`config.mk`:
```
export PLATFORM = asap7
export DESIGN_NAME = clk_div_cfg_ctrl
export DESIGN_NICKNAME = d
export VERILOG_FILES = /design/src/rtl/clk_div_cfg_ctrl.sv
export SDC_FILE = /design/constraint.sdc
export NUM_CORES = 1
export LEC_CHECK = 0
export BUFFER_PORTS_ARGS = -buffer_cell BUFx4_ASAP7_75t_R
export CAP_MARGIN = 15
export CORE_ASPECT_RATIO = 0.6
export CORE_MARGIN = 1
export CORE_UTILIZATION = 45
export CORNER = TC
export DETAILED_ROUTE_END_ITERATION = 8
export GPL_ROUTABILITY_DRIVEN = 0
export PLACE_DENSITY_LB_ADDON = 0.05
export SLEW_MARGIN = 40
export SYNTH_ARGS = -nofsm -noshare
export SYNTH_HDL_FRONTEND = slang
export SYNTH_SLANG_ARGS = --single-unit
```
`constraint.sdc`:
```
# times in ps, capacitances in fF
create_clock -name clk_in -period 640 [get_ports clk_in]
set_input_delay 64 -clock clk_in [delete_from_list [all_inputs] [get_ports clk_in]]
set_output_delay 64 -clock clk_in [all_outputs]
set_load 1 [all_outputs]
```
`src/rtl/clk_div_cfg_ctrl.sv`:
```
// Programmable clock divider with a handshake-loaded divide factor.
// New factors take effect only at the end of a low phase so clk_out never glitches.
module clk_div_cfg_ctrl #(
  parameter int unsigned MAX_DIV = 20,
  parameter bit          RST_EN  = 1'b1,
  localparam int unsigned W      = $clog2(MAX_DIV) + 1
) (
  input  logic         clk_in,
  input  logic         rst_n,
  input  logic         cfg_valid,
  output logic         cfg_ready,
  input  logic [W-1:0] cfg_div,
  input  logic         cfg_en,
  output logic         cfg_err,
  output logic         clk_out,
  output logic [W-1:0] cur_div,
  output logic         busy,
  output logic         rise_tick
);

  typedef enum logic [1:0] {
    S_IDLE = 2'd0,
    S_RUN  = 2'd1,
    S_PEND = 2'd2
  } state_t;

  state_t       r_state;
  logic [W-1:0] r_cnt;
  logic [W-1:0] r_cur_div;
  logic [W-1:0] r_pend_div;
  logic         r_pend_en;
  logic         r_clk_out;
  logic         r_cfg_ready;
  logic         r_busy;
  logic         r_cfg_err;
  logic         r_rise_tick;

  logic [W-1:0] w_half_m1;
  logic         w_tc;
  logic         w_legal;
  logic         w_xfer;
  logic         w_accept;

  // Terminal count of the half-period counter and request qualification
  assign w_half_m1 = (r_cur_div >> 1) - W'(1);
  assign w_tc      = (r_cnt == w_half_m1);
  assign w_legal   = ~cfg_div[0] && (cfg_div >= W'(2)) && (cfg_div <= W'(MAX_DIV));
  assign w_xfer    = cfg_valid && r_cfg_ready;
  assign w_accept  = w_xfer && w_legal;

  // Control FSM, half-period counter and all registered outputs
  always_ff @(posedge clk_in or negedge rst_n) begin
    if (!rst_n) begin
      r_state     <= RST_EN ? S_RUN : S_IDLE;
      r_cnt       <= '0;
      r_cur_div   <= W'(MAX_DIV);
      r_pend_div  <= '0;
      r_pend_en   <= 1'b0;
      r_clk_out   <= 1'b0;
      r_cfg_ready <= 1'b1;
      r_busy      <= 1'b0;
      r_cfg_err   <= 1'b0;
      r_rise_tick <= 1'b0;
    end else begin
      r_cfg_err   <= w_xfer && !w_legal;
      r_rise_tick <= 1'b0;
      case (r_state)
        S_IDLE: begin
          if (w_accept) begin
            r_cur_div <= cfg_div;
            r_cnt     <= '0;
            r_clk_out <= 1'b0;
            r_state   <= cfg_en ? S_RUN : S_IDLE;
          end
        end
        S_RUN: begin
          if (w_tc) begin
            r_cnt       <= '0;
            r_clk_out   <= ~r_clk_out;
            r_rise_tick <= ~r_clk_out;
          end else begin
            r_cnt <= r_cnt + W'(1);
          end
          if (w_accept) begin
            r_pend_div  <= cfg_div;
            r_pend_en   <= cfg_en;
            r_state     <= S_PEND;
            r_cfg_ready <= 1'b0;
            r_busy      <= 1'b1;
          end
        end
        S_PEND: begin
          if (w_tc && !r_clk_out) begin
            // End of low phase: swap in the held factor
            r_cnt       <= '0;
            r_cur_div   <= r_pend_div;
            r_busy      <= 1'b0;
            r_cfg_ready <= 1'b1;
            r_pend_div  <= '0;
            r_pend_en   <= 1'b0;
            if (r_pend_en) begin
              r_clk_out   <= 1'b1;
              r_rise_tick <= 1'b1;
              r_state     <= S_RUN;
            end else begin
              r_state <= S_IDLE;
            end
          end else if (w_tc) begin
            r_cnt     <= '0;
            r_clk_out <= ~r_clk_out;
          end else begin
            r_cnt <= r_cnt + W'(1);
          end
        end
        default: begin
          r_state     <= S_IDLE;
          r_cnt       <= '0;
          r_clk_out   <= 1'b0;
          r_cfg_ready <= 1'b1;
          r_busy      <= 1'b0;
        end
      endcase
    end
  end

  assign cfg_ready = r_cfg_ready;
  assign cfg_err   = r_cfg_err;
  assign clk_out   = r_clk_out;
  assign cur_div   = r_cur_div;
  assign busy      = r_busy;
  assign rise_tick = r_rise_tick;

endmodule

```
* Word level (Yosys, flattened, before mapping) *
Cells that the tools add are included.
Widths: inputs -> output; s select.

cells by class
  reductions and logical operators = 16
  multiply operators = 0
  shifts and indexed selects = 0
  mux-type cells = 31
  equality and inequality tests = 7
  add/subtract/negate cells = 2
  $lt $le $gt $ge = 2
  divide/modulo/power cells = 0
  bitwise operators = 3

operators by type and width
  operator             number
  $mux 6               6
  $pmux 6 s2           2
  $pmux 6 s3           1
  $mux 1               13
  $reduce_and 3->1     4
  $pmux 1 s3           3
  $add 6x1->6 const B  1
  $eq 6x6->1           1
  $ge 6x2->1 const B   1
  $le 6x5->1 const B   1
  $logic_and 1x1->1    6
  $mux 2               3
  $ne 2x2->1 const B   3
  $pmux 2 s3           1
  $sub 5x1->6 const B  1
  $pmux 1 s2           2
  $reduce_bool 2->1    2
  $ne 3x3->1 const B   1
  $not 1->1            3
  $eq 2x1->1 const B   1
  $eq 2x2->1 const B   1
  $logic_not 1->1      2
  $logic_not 2->1      1
  $reduce_and 2->1     1

storage, ports and cells
  bits in latches = 0
  input bits = 10
  memory bits (read-only) = 0
  RAM bits = 0
  logic and storage cells = 71
  memories = 0
  register bits = 26
  output and inout port bits = 11

* Longest topological paths before layout *
Gate-level depths: netlist (run 1).

  depth after elaboration = 6
  gate-level depth with buffers = 7
  depth with buffers taken out = 6

* Worst setup path after synthesis (run 1) *
OpenSTA, ideal clock, no wires.

  path kind = flip-flop to flip-flop
  start point = reg r_cnt[1]
  end point = reg r_cur_div[2] (netlist: cur_div[2])
  setup slack = 333.1 ps
  path buffers = 1
  stages on the path, launching flop included = 8
  data arrival time = 281.2 ps
  setup time = 25.7 ps
  data required time = 614.3 ps
  clock period less this slack = 306.9 ps
  cells stage by stage = DFFASRHQNx1 > XOR2x2 > OR3x1 > AO22x1 > OR4x1 > BUFx6f > OA211x2 > AOI21x1

on the way
  cells in the longest elaborated chain, start to end = 4

RTL lines
  item                        RTL line  source
  from (decl)                 28        logic [W-1:0] r_cnt;
  from (signal assigned)      82        r_cnt <= r_cnt + W'(1);
  from (signal assigned)      112       r_cnt <= r_cnt + W'(1);
  $eq 6x6->1                  46        assign w_tc = (r_cnt == w_half_m1);
  $logic_and 1x1->1           93        if (w_tc && !r_clk_out) begin
  $ne 2x2->1 (no line)        n/a
  $reduce_and 3->1 (no line)  n/a
  to (signal assigned)        56        r_cur_div <= W'(MAX_DIV);
  to (signal assigned)        70        r_cur_div <= cfg_div;
  to (signal assigned)        96        r_cur_div <= r_pend_div;
  to (decl)                   29        logic [W-1:0] r_cur_div;

Every way passes these cells.
A chain may end at the register's enable or synchronous reset.

* Worst setup path after layout (run 1) *
  start point = reg r_cnt[1]
  end point = reg r_state[0]

on the way
  cells in the longest elaborated chain, start to end = 4

RTL lines
  item                        RTL line  source
  $eq 6x6->1                  46
  $logic_and 1x1->1           93
  $ne 2x2->1 (no line)        n/a
  $reduce_and 3->1 (no line)  n/a
  to (signal assigned)        54        r_state <= RST_EN ? S_RUN : S_IDLE;
  to (signal assigned)        73        r_state <= cfg_en ? S_RUN : S_IDLE;
  to (decl)                   27        state_t r_state;

Every way passes these cells.

==> results of run 1 <==
## cell families after synthesis
| logic type | synth area share (%) |
|---|---|
| xor gates and xnor gates | 2.86 |
| and+or+nand+nor | 25.2 |
| AOI/OAI and AO/OA | 21.5 |
| other | 0.195 |
| DFF | 44.0 |
| buffers and inverters | 6.31 |
## routing by layer
metal  global-route usage [%]  share of wire [%]
M5                       1.41                2.8
M7                          0                  0
M6                          0                  0
M2                       17.5                 43
M4                       2.19                 11
M3                       11.6                 43
## power by group through the flow
stage | combinational, mW | sequential, mW | clock [mW]
after detailed placement | 0.0518 | 0.0527 | 0
after floorplan | 0.0411 | 0.0512 | 0
final | 0.0522 | 0.0514 | 0.0205
after global placement | 0.0517 | 0.0522 | 0
after global routing | 0.0546 | 0.0519 | 0.0223
after CTS | 0.0520 | 0.0513 | 0.0211
## worst paths after layout
kind	endpoint	slack, ps	cells past startpoint
max reg2reg	r_state[0]	280	6
min reg2reg	cfg_ready	60	1
max	r_state[0]	280	6
min in group clk_in	cfg_err	27	2
max in group asynchronous	cur_div[4]	579	1
min	cfg_err	11	1
## flip-flops by register name, indices dropped and copies added, names as in the netlist
name	count
cfg_ready	1
busy	1
r_state	2
rise_tick	1
clk_out	1
cfg_err	1
r_pend_en	1
r_cnt	6
r_pend_div	6
cur_div	6
## worst max-delay path, stage by stage, from the launching register on
cell	delay [ps]
DFFASRHQNx1	87
XOR2x2	42
OR3x1	29
AO22x1	29
OR4x1	67
OAI21x1	52
AO32x1	41
## cell type report
cell class / count / share of cell area (%)
Timing Repair Buffer: 20 / 7.68
Tie cell: 26 / 4.28
Inverter: 24 / 3.95
Tap cell: 38 / 4.17
Clock buffer: 3 / 0.822
Clock inverter: 1 / 0.274
Sequential cell: 26 / 37.1
Multi-Input combinational cell: 109 / 41.8
## synth_stat cells (2+ instances only)
library cell / count
OAI21x1: 2
NOR2x1: 8
AND4x1: 2
BUFx2: 3
OR2x2: 3
XNOR2x2: 2
INVx1: 24
XOR2x2: 2
DFFASRHQNx1: 26
AND2x2: 7
NAND3x1: 3
OA211x2: 7
AO21x1: 11
AND3x1: 14
OR3x1: 6
NAND2x1: 13
AOI21x1: 4
AO21x2: 5
OR4x1: 5
AO32x1: 2
OA21x2: 8
## per-stage QoR
stage | setup slack (ps) | power (mW) | cells | util, % | hold slack, ps
6_report | 280 | 0.124 | 247 | 57.1 | 10.9
5_1_grt | 269 | 0.129 | 247 | 57.1 | 9.67
4_1_cts | 283 | 0.124 | 247 | 57.1 | 12.2
3_5_place_dp | 286 | 0.105 | 243 | 56.5 | 63.3
3_3_place_gp | 293 | 0.104 | 243 | 56.5 | 61.4
2_1_floorplan | 333 | 0.0922 | 189 | - | 37.3
==> key figures, run 1 <==
Floorplanning
  • Starting Density: 48.2%
  • Boundary Pins: 21
  • Die Y: 7.47 um
  • DIE AREA: 83.0 sq um
  • Core area: 46.5 sq um
  • Die W: 11.1 um
  • Rows: 19

STA
  • Clock skew: 5.53 ps
  • Final period util: 56.2%
  • Fmax: 2.78 GHz
  • Final Hold Viols: 0
  • Slew headroom: 43.3%
  • Fin crit period: 360 ps
  • Final Setup Violations: 0
  • RSZ-0062 raised after global routing: no
  • Worst slew pin tran: 182 ps
  • Max-slew violation count: 0
  • TNS Setup: 0 ps

Finish
  • Share of cells above drive strength 1: 28.7%
  • Most frequent cells in the layout: 26 x DFFASRHQNx1, 26 x TIEHIx1, 24 x INVx1
  • Layout area overhead: 18.6%
  • Design Area, Final: 26.6 sq um
  • ANT cells: 0
  • Seq. cell area: 9.86 sq um
  • Area of the multi-input gates: 11.1 sq um
  • Final Net Count: 220
  • Fillers: 261

Global routing
  • Total global routing overflow: 0
  • Number of global-route vias before repair: 1,486
  • First-pass GRT wire length: 718 um
  • GRT Overall Usage: 6.65%
  • Largest net degree at the start of global routing: 27

Route
  • 1st-iter DRT viols: 67
  • Antenna-violating nets left: 0
  • TritonRoute pass-1 iters: 4
  • M2 Wirelength: 189 um
  • WL M4: 48 um
  • # DRC: 0
  • Vias/cell: 6.64
  • Routed vias: 1,639
  • Detail Route M3 WL: 186 um
  • Post-Route WL: 436 um
  • WL/cell: 1.77 um

Yosys
  • Ys async rst share: 100%
  • Post-synth cell types: 28
  • Sequential area share after synthesis: 44.0%
  • Synth top area cells: DFFASRHQNx1 44%, AND3x1 5.5%, NAND2x1 5.1%, INVx1 4.7%, AO21x1 4.3%
  • Area share of the largest cell type after synthesis: 44.0%
  • Top FF cell, synth: DFFASRHQNx1
  • Yosys Warn Count: 1
  • Cell area after synthesis: 22.4 sq um
  • #FFs+latches synth: 26
  • Synth area leader: DFFASRHQNx1
  • Avg Cell Area, Syn: 0.137 sq um
  • Cells after Synth: 164

Clocking
  • Postcts setup bufs: 0
  • Clk sink count: 26
  • CTS clk-pin slew, worst paths: 46 ps
  • Root Buffer: BUFx2
  • CTS Hold Bufs: 0
  • CTS tree: done
  • H-tree levels: 1
  • Worst skew pair latency: 52 ps
  • Bufs on Longest Clock Path: 2
  • TritonCTS Buffers: 3
  • Post_cts resized: 0

Placed design
  • HPWL Detailed: 340 um
  • DP Area: 26.3 sq um
  • Port bufs: 20

Pwr
  • Sequential Power Share: 41.4%
  • Max IR drop VDD: 1750 uV
  • Sw frac: 40.3%
  • P_leak: 19.4 nW
  • Comb power frac: 42.1%
  • P_sw: 0.0500 mW
  • Clock power share: 16.5%
  • Internal Pwr Total: 0.0741 mW
  • Pwr per Cell Area: 4670 nW/um^2

Setup path
  • Critical Path Source: r_cnt[1]
  • CP Data Required Time: 679 ps
  • CP arrival: 399 ps
  • Crit Path Category: reg -> reg
  • Startpoint Class: register
  • Worst-path fanout max: 11
  • Launch point of the worst reg-to-reg path: r_cnt[1]
  • Setup crit end kind: register

Worst hold path
  • Min-delay worst type: in -> async

Run
  • Max-cap viol count: 0

Outcome
  • Outcome: finished clean
Note: power is estimated with default switching activity, not from simulation.
==> run 2, diff against run 1 <==
--- a/config.mk
+++ b/config.mk
@@ -5,6 +5,7 @@
 export SDC_FILE = /design/constraint.sdc
 export NUM_CORES = 1
 export LEC_CHECK = 0
+export ABC_AREA = 1
 export BUFFER_PORTS_ARGS = -buffer_cell BUFx4_ASAP7_75t_R
 export CAP_MARGIN = 15
 export CORE_ASPECT_RATIO = 0.6
==> constraint.sdc (replaced) <==
# times in ps, capacitances in fF
create_clock -name clk_in -period 300 [get_ports clk_in]
set_input_delay 30 -clock clk_in [delete_from_list [all_inputs] [get_ports clk_in]]
set_output_delay 30 -clock clk_in [all_outputs]
set_load 1 [all_outputs]
==> run 2 against run 1 <==
The flow now finishes with violations (negative setup slack). Setup slack worse by 290 ps. Combinational power rose to 6.3 times the previous value. Die area increased by 17%. Clock skew grew 0.39 ps. Hold slack gained 5.2 ps. Global-route usage increased by 0.054 points. Synthesized cell count is 25% higher. Clock power grew 110%. Maximum frequency grew 18%. Via count increased by 20%. Core utilization is 1.0 points higher. Largest cell class unchanged. Largest power group unchanged. Highest routed layer unchanged.
==> key figures, run 2 <==
STA
  • Slew headroom: 69.1% (+26 points)
  • RSZ-0062 raised after global routing: yes
  • Fin crit period: 306 ps (-53.7 ps)
  • Max-slew violation count: 0 (unchanged)
  • Clock skew: 5.92 ps (+0.392 ps)
  • Worst slew pin tran: 98.7 ps (-82.8 ps)
  • Fmax: 3.27 GHz (+18%)
  • Final Hold Viols: 0 (unchanged)
  • Final worst setup slack: -6.09 ps (-286 ps)
  • TNS Setup: -17.5 ps (-17.5 ps)
  • Final Setup Violations: 6 (+6)
  • Final period util: 102% (+46 points)

Yosys
  • Ys async rst share: 100% (unchanged)
  • Cell area after synthesis: 27.4 sq um (+22%)
  • Synth area leader: DFFASRHQNx1
  • Top FF cell, synth: DFFASRHQNx1
  • Commonest cells in the netlist: 35 x INVx1, 26 x DFFASRHQNx1, 20 x NOR2x1
  • Post-synth cell types: 27 (-3.6%)
  • #FFs+latches synth: 26 (unchanged)
  • Area share of the largest cell type after synthesis: 36.0% (-7.9 points)
  • Yosys Warn Count: 1 (unchanged)
  • Avg Cell Area, Syn: 0.133 sq um (-2.4%)
  • Synth top area cells: DFFASRHQNx1 36%, NAND3x1 7.6%, OAI21x1 6.8%, NOR2x1 6.4%, NAND2x1 6.1%
  • Cell with the most instances after synthesis: INVx1
  • Sequential area share after synthesis: 36.0% (-7.9 points)
  • Cells after Synth: 205 (+25%)

Floorplanning
  • Boundary Pins: 21 (unchanged)
  • DIE AREA: 97.0 sq um (+17%)
  • Die Y: 8.04 um (+7.7%)
  • Starting Density: 46.1% (-2.1 points)
  • Die W: 12.1 um (+8.6%)
  • Rows: 22 (+3)
  • Core area: 59.3 sq um (+28%)

Placed design
  • HPWL Detailed: 399 um (+18%)
  • DP Area: 33.7 sq um (+28%)
  • Port bufs: 20 (unchanged)

Setup path
  • Reg2reg setup slack: -6 ps (-286 ps)
  • Crit-path slowest cell: DFFASRHQNx1
  • CP Data Required Time: 334 ps (-345 ps)
  • Launch point of the worst reg-to-reg path: cur_div[2]
  • Setup crit end kind: register
  • Worst-path fanout max: 6 (-5)
  • R2R cell count: 10 (+4)
  • CP max stage delay: 73 ps (-14 ps)
  • Reg2reg end: r_pend_div[2]
  • CP arrival: 340 ps (-59 ps)
  • Crit path cell chain: BUFx6f > NAND3x2 > XOR2x1 > NOR2x1 > NOR2x2 > NAND3x2 > AOI21x1 > BUFx6f > NAND3x1 > NAND2x1
  • Crit Path Category: reg -> reg
  • Startpoint Class: register

Route
  • WL/cell: 1.55 um (-12%)
  • Antenna-violating nets left: 0 (unchanged)
  • 1st-iter DRT viols: 29 (-57%)
  • Routed vias: 1,962 (+20%)
  • TritonRoute pass-1 iters: 2 (-2)
  • Vias/cell: 6.04 (-9.0%)
  • # DRC: 0 (unchanged)
  • Detail Route M3 WL: 202 um (+8.6%)
  • Highest Signal Layer: M5
  • WL M4: 44 um (-8.3%)
  • M2 Wirelength: 242 um (+28%)
  • Post-Route WL: 503 um (+15%)

Clocking
  • Clk sink count: 26 (unchanged)
  • CTS tree: done
  • H-tree levels: 1 (unchanged)
  • Worst skew pair latency: 53 ps (about the same)
  • TritonCTS Buffers: 3 (unchanged)
  • Root Buffer: BUFx2
  • CTS clk-pin slew, worst paths: 46 ps (about the same)
  • Bufs on Longest Clock Path: 2 (unchanged)

Global routing
  • Number of global-route vias before repair: 1,818 (+22%)
  • Largest net degree at the start of global routing: 23 (-15%)
  • First-pass GRT wire length: 845 um (+18%)
  • GRT Overall Usage: 6.71% (+0.054 points)
  • Total global routing overflow: 0 (unchanged)

Worst hold path
  • Hold path depth: 3
  • Worst Hold Launch: cfg_valid
  • Min-delay worst type: in -> reg
  • Min-Delay Endpoint: cfg_err

Outcome
  • Outcome: finished with violations
  • Failing checks: negative setup slack

Pwr
  • PnR Total Power: 0.490 mW (+290%)
  • P_leak: 24.9 nW (+29%)
  • Max IR drop VDD: 7290 uV (+320%)
  • Pwr per Cell Area: 14,200 nW/um^2 (+200%)

Finish
  • Final Net Count: 292 (+33%)
  • Most frequent cells in the layout: 35 x INVx1, 26 x DFFASRHQNx1, 26 x TIEHIx1
  • Layout area overhead: 26.2%
  • ANT cells: 0 (unchanged)
  • Fillers: 350 (+34%)
  • Seq. cell area: 9.86 sq um (unchanged)
  • Area of the multi-input gates: 15.2 sq um (+36%)
  • Share of cells above drive strength 1: 30.2% (+1.5 points)
  • Commonest non-fill, non-tap cell in the layout: INVx1
  • Design Area, Final: 34.5 sq um (+30%)

Run
  • Max-cap viol count: 0 (unchanged)
run 2: changes by cell type in the layout (fill, tap and decap cells not counted), moves of 5 or more:
cell	before	now
NAND2x1	13	19
NOR3x1	0	5
AO21x2	5	0
INVx1	24	35
NOR2x1	8	20
NAND3x1	3	13
AO21x1	11	17
OAI21x1	2	16
OA211x2	7	1
BUFx3	0	24
AOI21x1	4	10
OA21x2	8	2
AND3x1	14	2
run 2: kinds of logic after synthesis:
family | Yosys count | share of synthesized area, %
AO/OA/AOI/OAI | 48 | 18.6
other | 1 | 0.160
flip-flops | 26 | 36.0
AND/OR/NAND/NOR | 79 | 32.7
XOR/XNOR | 6 | 3.57
buffers and inverters | 45 | 8.95
run 2: per-layer routing:
metal,track usage (%),vias up
M4,1.99,18
M7,0,-
M6,0,0
M1,-,769
M2,18.6,1065
M3,10.9,110
M5,1.60,0
run 2: repair_timing:
| action | CTS | global route |
|---|---|---|
| pin swaps | 13 | 15 |
| setup buffers | 1 | 0 |
| endpoints found under the setup margin | 17 | 20 |
| resized for setup | 1 | 0 |
| hold buffers | 4 | 0 |
| gates cloned | 1 | 0 |
| endpoints found under the hold margin | 26 | 0 |
run 2: final cells by class:
type	instances	area share (%)
tie cells	26	3.29
clock buffers	3	0.633
multi-input cells	134	43.9
well taps	44	3.72
flip-flops and latches	26	28.5
inverters	39	5.15
repair buffers	52	14.5
clock inverters	1	0.211
run 2: how the worst max path moves through the flow:
stage	startpoint	to	depth (start not counted)
floorplan	cur_div[3]	cur_div[4]	9
global placement	cur_div[2]	cur_div[1]	9
detailed placement	cur_div[2]	cur_div[5]	9
CTS	cur_div[2]	r_pend_en	11
global route	cur_div[2]	r_pend_div[2]	10
finish	cur_div[2]	r_pend_div[2]	10
run 2: report_power, final:
part           internal [mW]  switching [mW]  total [mW]
logic                  0.144           0.184       0.327
clock network         0.0119          0.0315      0.0433
registers              0.104          0.0144       0.119
run 2: critical path: cells and delay by family, from the launching register on:
kind	cells	cell delay, ps
xor+xnor	1	32
simple gates	6	110
compound gates	1	18
flops	1	73
buf+inv	2	52
run 2: stage by stage:
step | hold slack, ps | utilization [%] | cells | worst slack [ps]
after floorplan | 3.33 | - | 230 | -1.79
after global placement | 46.1 | 56.8 | 315 | -2.63
after detailed placement | 46.2 | 56.8 | 315 | -8.89
after CTS | 13.2 | 58.2 | 325 | -5.48
after global routing | 12.6 | 58.2 | 325 | -14.9
final | 16.0 | 58.2 | 325 | -6.09
==> run 3, diff against run 2 <==
--- a/config.mk
+++ b/config.mk
@@ -14,6 +14,7 @@
 export CORNER = TC
 export DETAILED_ROUTE_END_ITERATION = 8
 export GPL_ROUTABILITY_DRIVEN = 0
+export GPL_TIMING_DRIVEN = 0
 export PLACE_DENSITY_LB_ADDON = 0.05
 export SLEW_MARGIN = 40
 export SYNTH_ARGS = -nofsm -noshare
==> run 3 against run 2 <==
The run still ends with negative setup slack unresolved. Power is 3.6% lower. Register-to-register slack worse by 2 ps. Sequential power hardly changed. Count of clock-buffer cells in the layout stayed put. Hold slack worse by 2.4 ps. Setup slack worse by 1.5 ps. Sequential share of layout area is 0.63 points higher. Critical endpoint is now cur_div[5]. Sequential cell count stayed put.
==> key figures, run 3 (same netlist as run 2, synthesis figures left out) <==
STA
  • RSZ-0062 raised after global routing: yes
  • Worst slew pin tran: 100 ps (+1.23 ps)
  • Final Hold Viols: 0 (unchanged)
  • Slew headroom: 68.8% (-0.38 points)
  • Final Setup Violations: 9 (+3)
  • Final worst setup slack: -7.60 ps (-1.51 ps)
  • Hold slack: 13.6 ps (-2.43 ps)
  • Fmax: 3.25 GHz (-0.49%)
  • Clock skew: 7.04 ps (+1.11 ps)
  • Max-slew violation count: 0 (unchanged)
  • Fin crit period: 308 ps (+1.51 ps)
  • Final period util: 103% (+0.50 points)

Clocking
  • CTS tree: done
  • Bufs on Longest Clock Path: 2 (unchanged)
  • CTS clk-pin slew, worst paths: 49 ps (+3 ps)
  • Root Buffer: BUFx2
  • Clk sink count: 26 (unchanged)
  • Worst skew pair latency: 54 ps (about the same)
  • TritonCTS Buffers: 3 (unchanged)
  • H-tree levels: 1 (unchanged)

Setup path
  • Setup crit end kind: register
  • Crit Path Category: reg -> reg
  • Crit path cell chain: BUFx6f > XOR2x2 > AOI21x1 > INVx1 > OAI21x1 > NOR2x1 > NAND3x2 > NAND2x2 > BUFx6f > AO21x1 > NAND2x1
  • Critical path buffers and inverters: 3 (+1)
  • CP arrival: 346 ps (+6 ps)
  • Crit-path slowest cell: DFFASRHQNx1
  • Startpoint Class: register
  • CP Data Required Time: 339 ps (+5 ps)
  • Most frequent cell on the critical path: BUFx6f
  • Cell family with most CP delay: simple AND/OR/NAND/NOR gates
  • CP max stage delay: 69 ps (-4 ps)
  • Worst-path fanout max: 6 (unchanged)

Pwr
  • Pwr per Cell Area: 14,000 nW/um^2 (-1.5%)
  • Internal Pwr Total: 0.245 mW (-5.9%)
  • P_leak: 24.3 nW (-2.3%)
  • Clock power share: 9.5% (+0.7 points)
  • Max IR drop VDD: 7010 uV (-3.8%)
  • Comb power frac: 64.9% (-2.0 points)
  • Sequential Power Share: 25.5% (+1.2 points)
  • Sw frac: 48.1% (+1.2 points)
  • P_sw: 0.227 mW (-1.1%)

Floorplanning
  • Die W: 12.1 um (unchanged)
  • Die Y: 8.04 um (unchanged)
  • Starting Density: 46.1% (unchanged)
  • DIE AREA: 97.0 sq um (unchanged)
  • Core area: 59.3 sq um (unchanged)
  • Boundary Pins: 21 (unchanged)
  • Rows: 22 (unchanged)

Route
  • WL/cell: 1.55 um (+0.21%)
  • Vias/cell: 5.90 (-2.3%)
  • Routed vias: 1,852 (-5.6%)
  • Post-Route WL: 487 um (-3.2%)
  • TritonRoute pass-1 iters: 4 (+2)
  • Antenna-violating nets left: 0 (unchanged)
  • 1st-iter DRT viols: 26 (-10%)
  • # DRC: 0 (unchanged)

Finish
  • Most frequent cells in the layout: 34 x INVx1, 26 x DFFASRHQNx1, 26 x TIEHIx1
  • Fillers: 345 (-1.4%)
  • Share of cells above drive strength 1: 28.1% (-2.1 points)
  • Final Non-Filler Cells: 314 (-3.4%)
  • Seq. cell area: 9.86 sq um (unchanged)
  • Layout area overhead: 23.4%
  • Area of the multi-input gates: 15.1 sq um (-0.58%)
  • Commonest non-fill, non-tap cell in the layout: INVx1
  • Final Net Count: 281 (-3.8%)
  • ANT cells: 0 (unchanged)

Global routing
  • Number of global-route vias before repair: 1,731 (-4.8%)
  • GRT Overall Usage: 6.48% (-0.22 points)
  • First-pass GRT wire length: 802 um (-5.1%)
  • Total global routing overflow: 0 (unchanged)
  • Largest net degree at the start of global routing: 23 (unchanged)

Outcome
  • Failing checks: negative setup slack
  • Outcome: finished with violations

Run
  • Max-cap viol count: 0 (unchanged)

Placed design
  • HPWL Detailed: 377 um (-5.5%)
  • Port bufs: 20 (unchanged)
  • Cell count after placement: 294 (-6.7%)

Worst hold path
  • Min-delay worst type: in -> reg
## run 3: worst paths after layout
kind | start | to | depth (start not counted) | slack (ps)
min reg2reg | cfg_ready | cfg_ready | 1 | 56
min | cfg_valid | cfg_err | 3 | 14
max | cur_div[2] | cur_div[5] | 11 | -8
max reg2reg | cur_div[2] | cur_div[5] | 11 | -8
max in group asynchronous | rst_n | cur_div[0] | 5 | 207
min in group asynchronous | rst_n | r_state[0] | 4 | 15
## run 3: stage by stage
| step | setup slack, ps | util, % | setup TNS, ps | total power, mW | instance area (sq um) |
|---|---|---|---|---|---|
| detailed placement | -29.1 | 53.6 | -372 | 0.408 | 31.8 |
| global route | -21.1 | 56.9 | -241 | 0.493 | 33.8 |
| CTS | -9.64 | 56.2 | -67.3 | 0.468 | 33.3 |
| finish | -7.60 | 56.9 | -35.2 | 0.472 | 33.8 |
| global placement | -28.3 | 53.6 | -355 | 0.408 | 31.8 |
| floorplan | -1.79 | - | -3.57 | 0.360 | 28.5 |
## run 3: metal layers
metal	vias to the layer above	global-route usage (%)	routed length [um]
M5	0	1.47	14
M1	747	-	-
M3	89	11.0	201
M2	998	17.5	230
M7	-	0	0
M6	0	0	0
M4	18	1.91	41
## run 3: power groups by stage
stage	clock network [mW]	registers (mW)	logic, mW
5_1_grt	0.0477	0.122	0.323
2_1_floorplan	0	0.124	0.236
3_3_place_gp	0	0.127	0.281
6_report	0.0449	0.121	0.307
3_5_place_dp	0	0.127	0.281
4_1_cts	0.0456	0.121	0.301
## run 3: cell type report
cell class | count | area share, %
multi-input combinational | 133 | 44.6
sequential | 26 | 29.2
clock inverter | 1 | 0.216
tie | 26 | 3.37
tap | 44 | 3.80
clock buffer | 3 | 0.647
timing repair buffer | 36 | 10.9
buffer | 6 | 1.99
inverter | 39 | 5.31
## run 3: worst reg2reg max path: cells and delay by family (launching register included)
| family | cells | stage delay, ps |
|---|---|---|
| flip-flops | 1 | 69 |
| buffers and inverters | 3 | 66 |
| XOR/XNOR | 1 | 32 |
| AND/OR/NAND/NOR | 4 | 75 |
| AO/OA/AOI/OAI | 3 | 54 |
## run 3: timing repair
action	CTS	global route
endpoints found under the hold margin	26	0
hold buffers	4	0
cloned	1	0
pin swaps	8	6
setup endpoints to repair	21	19
setup buffers	6	5
resized for setup	5	0
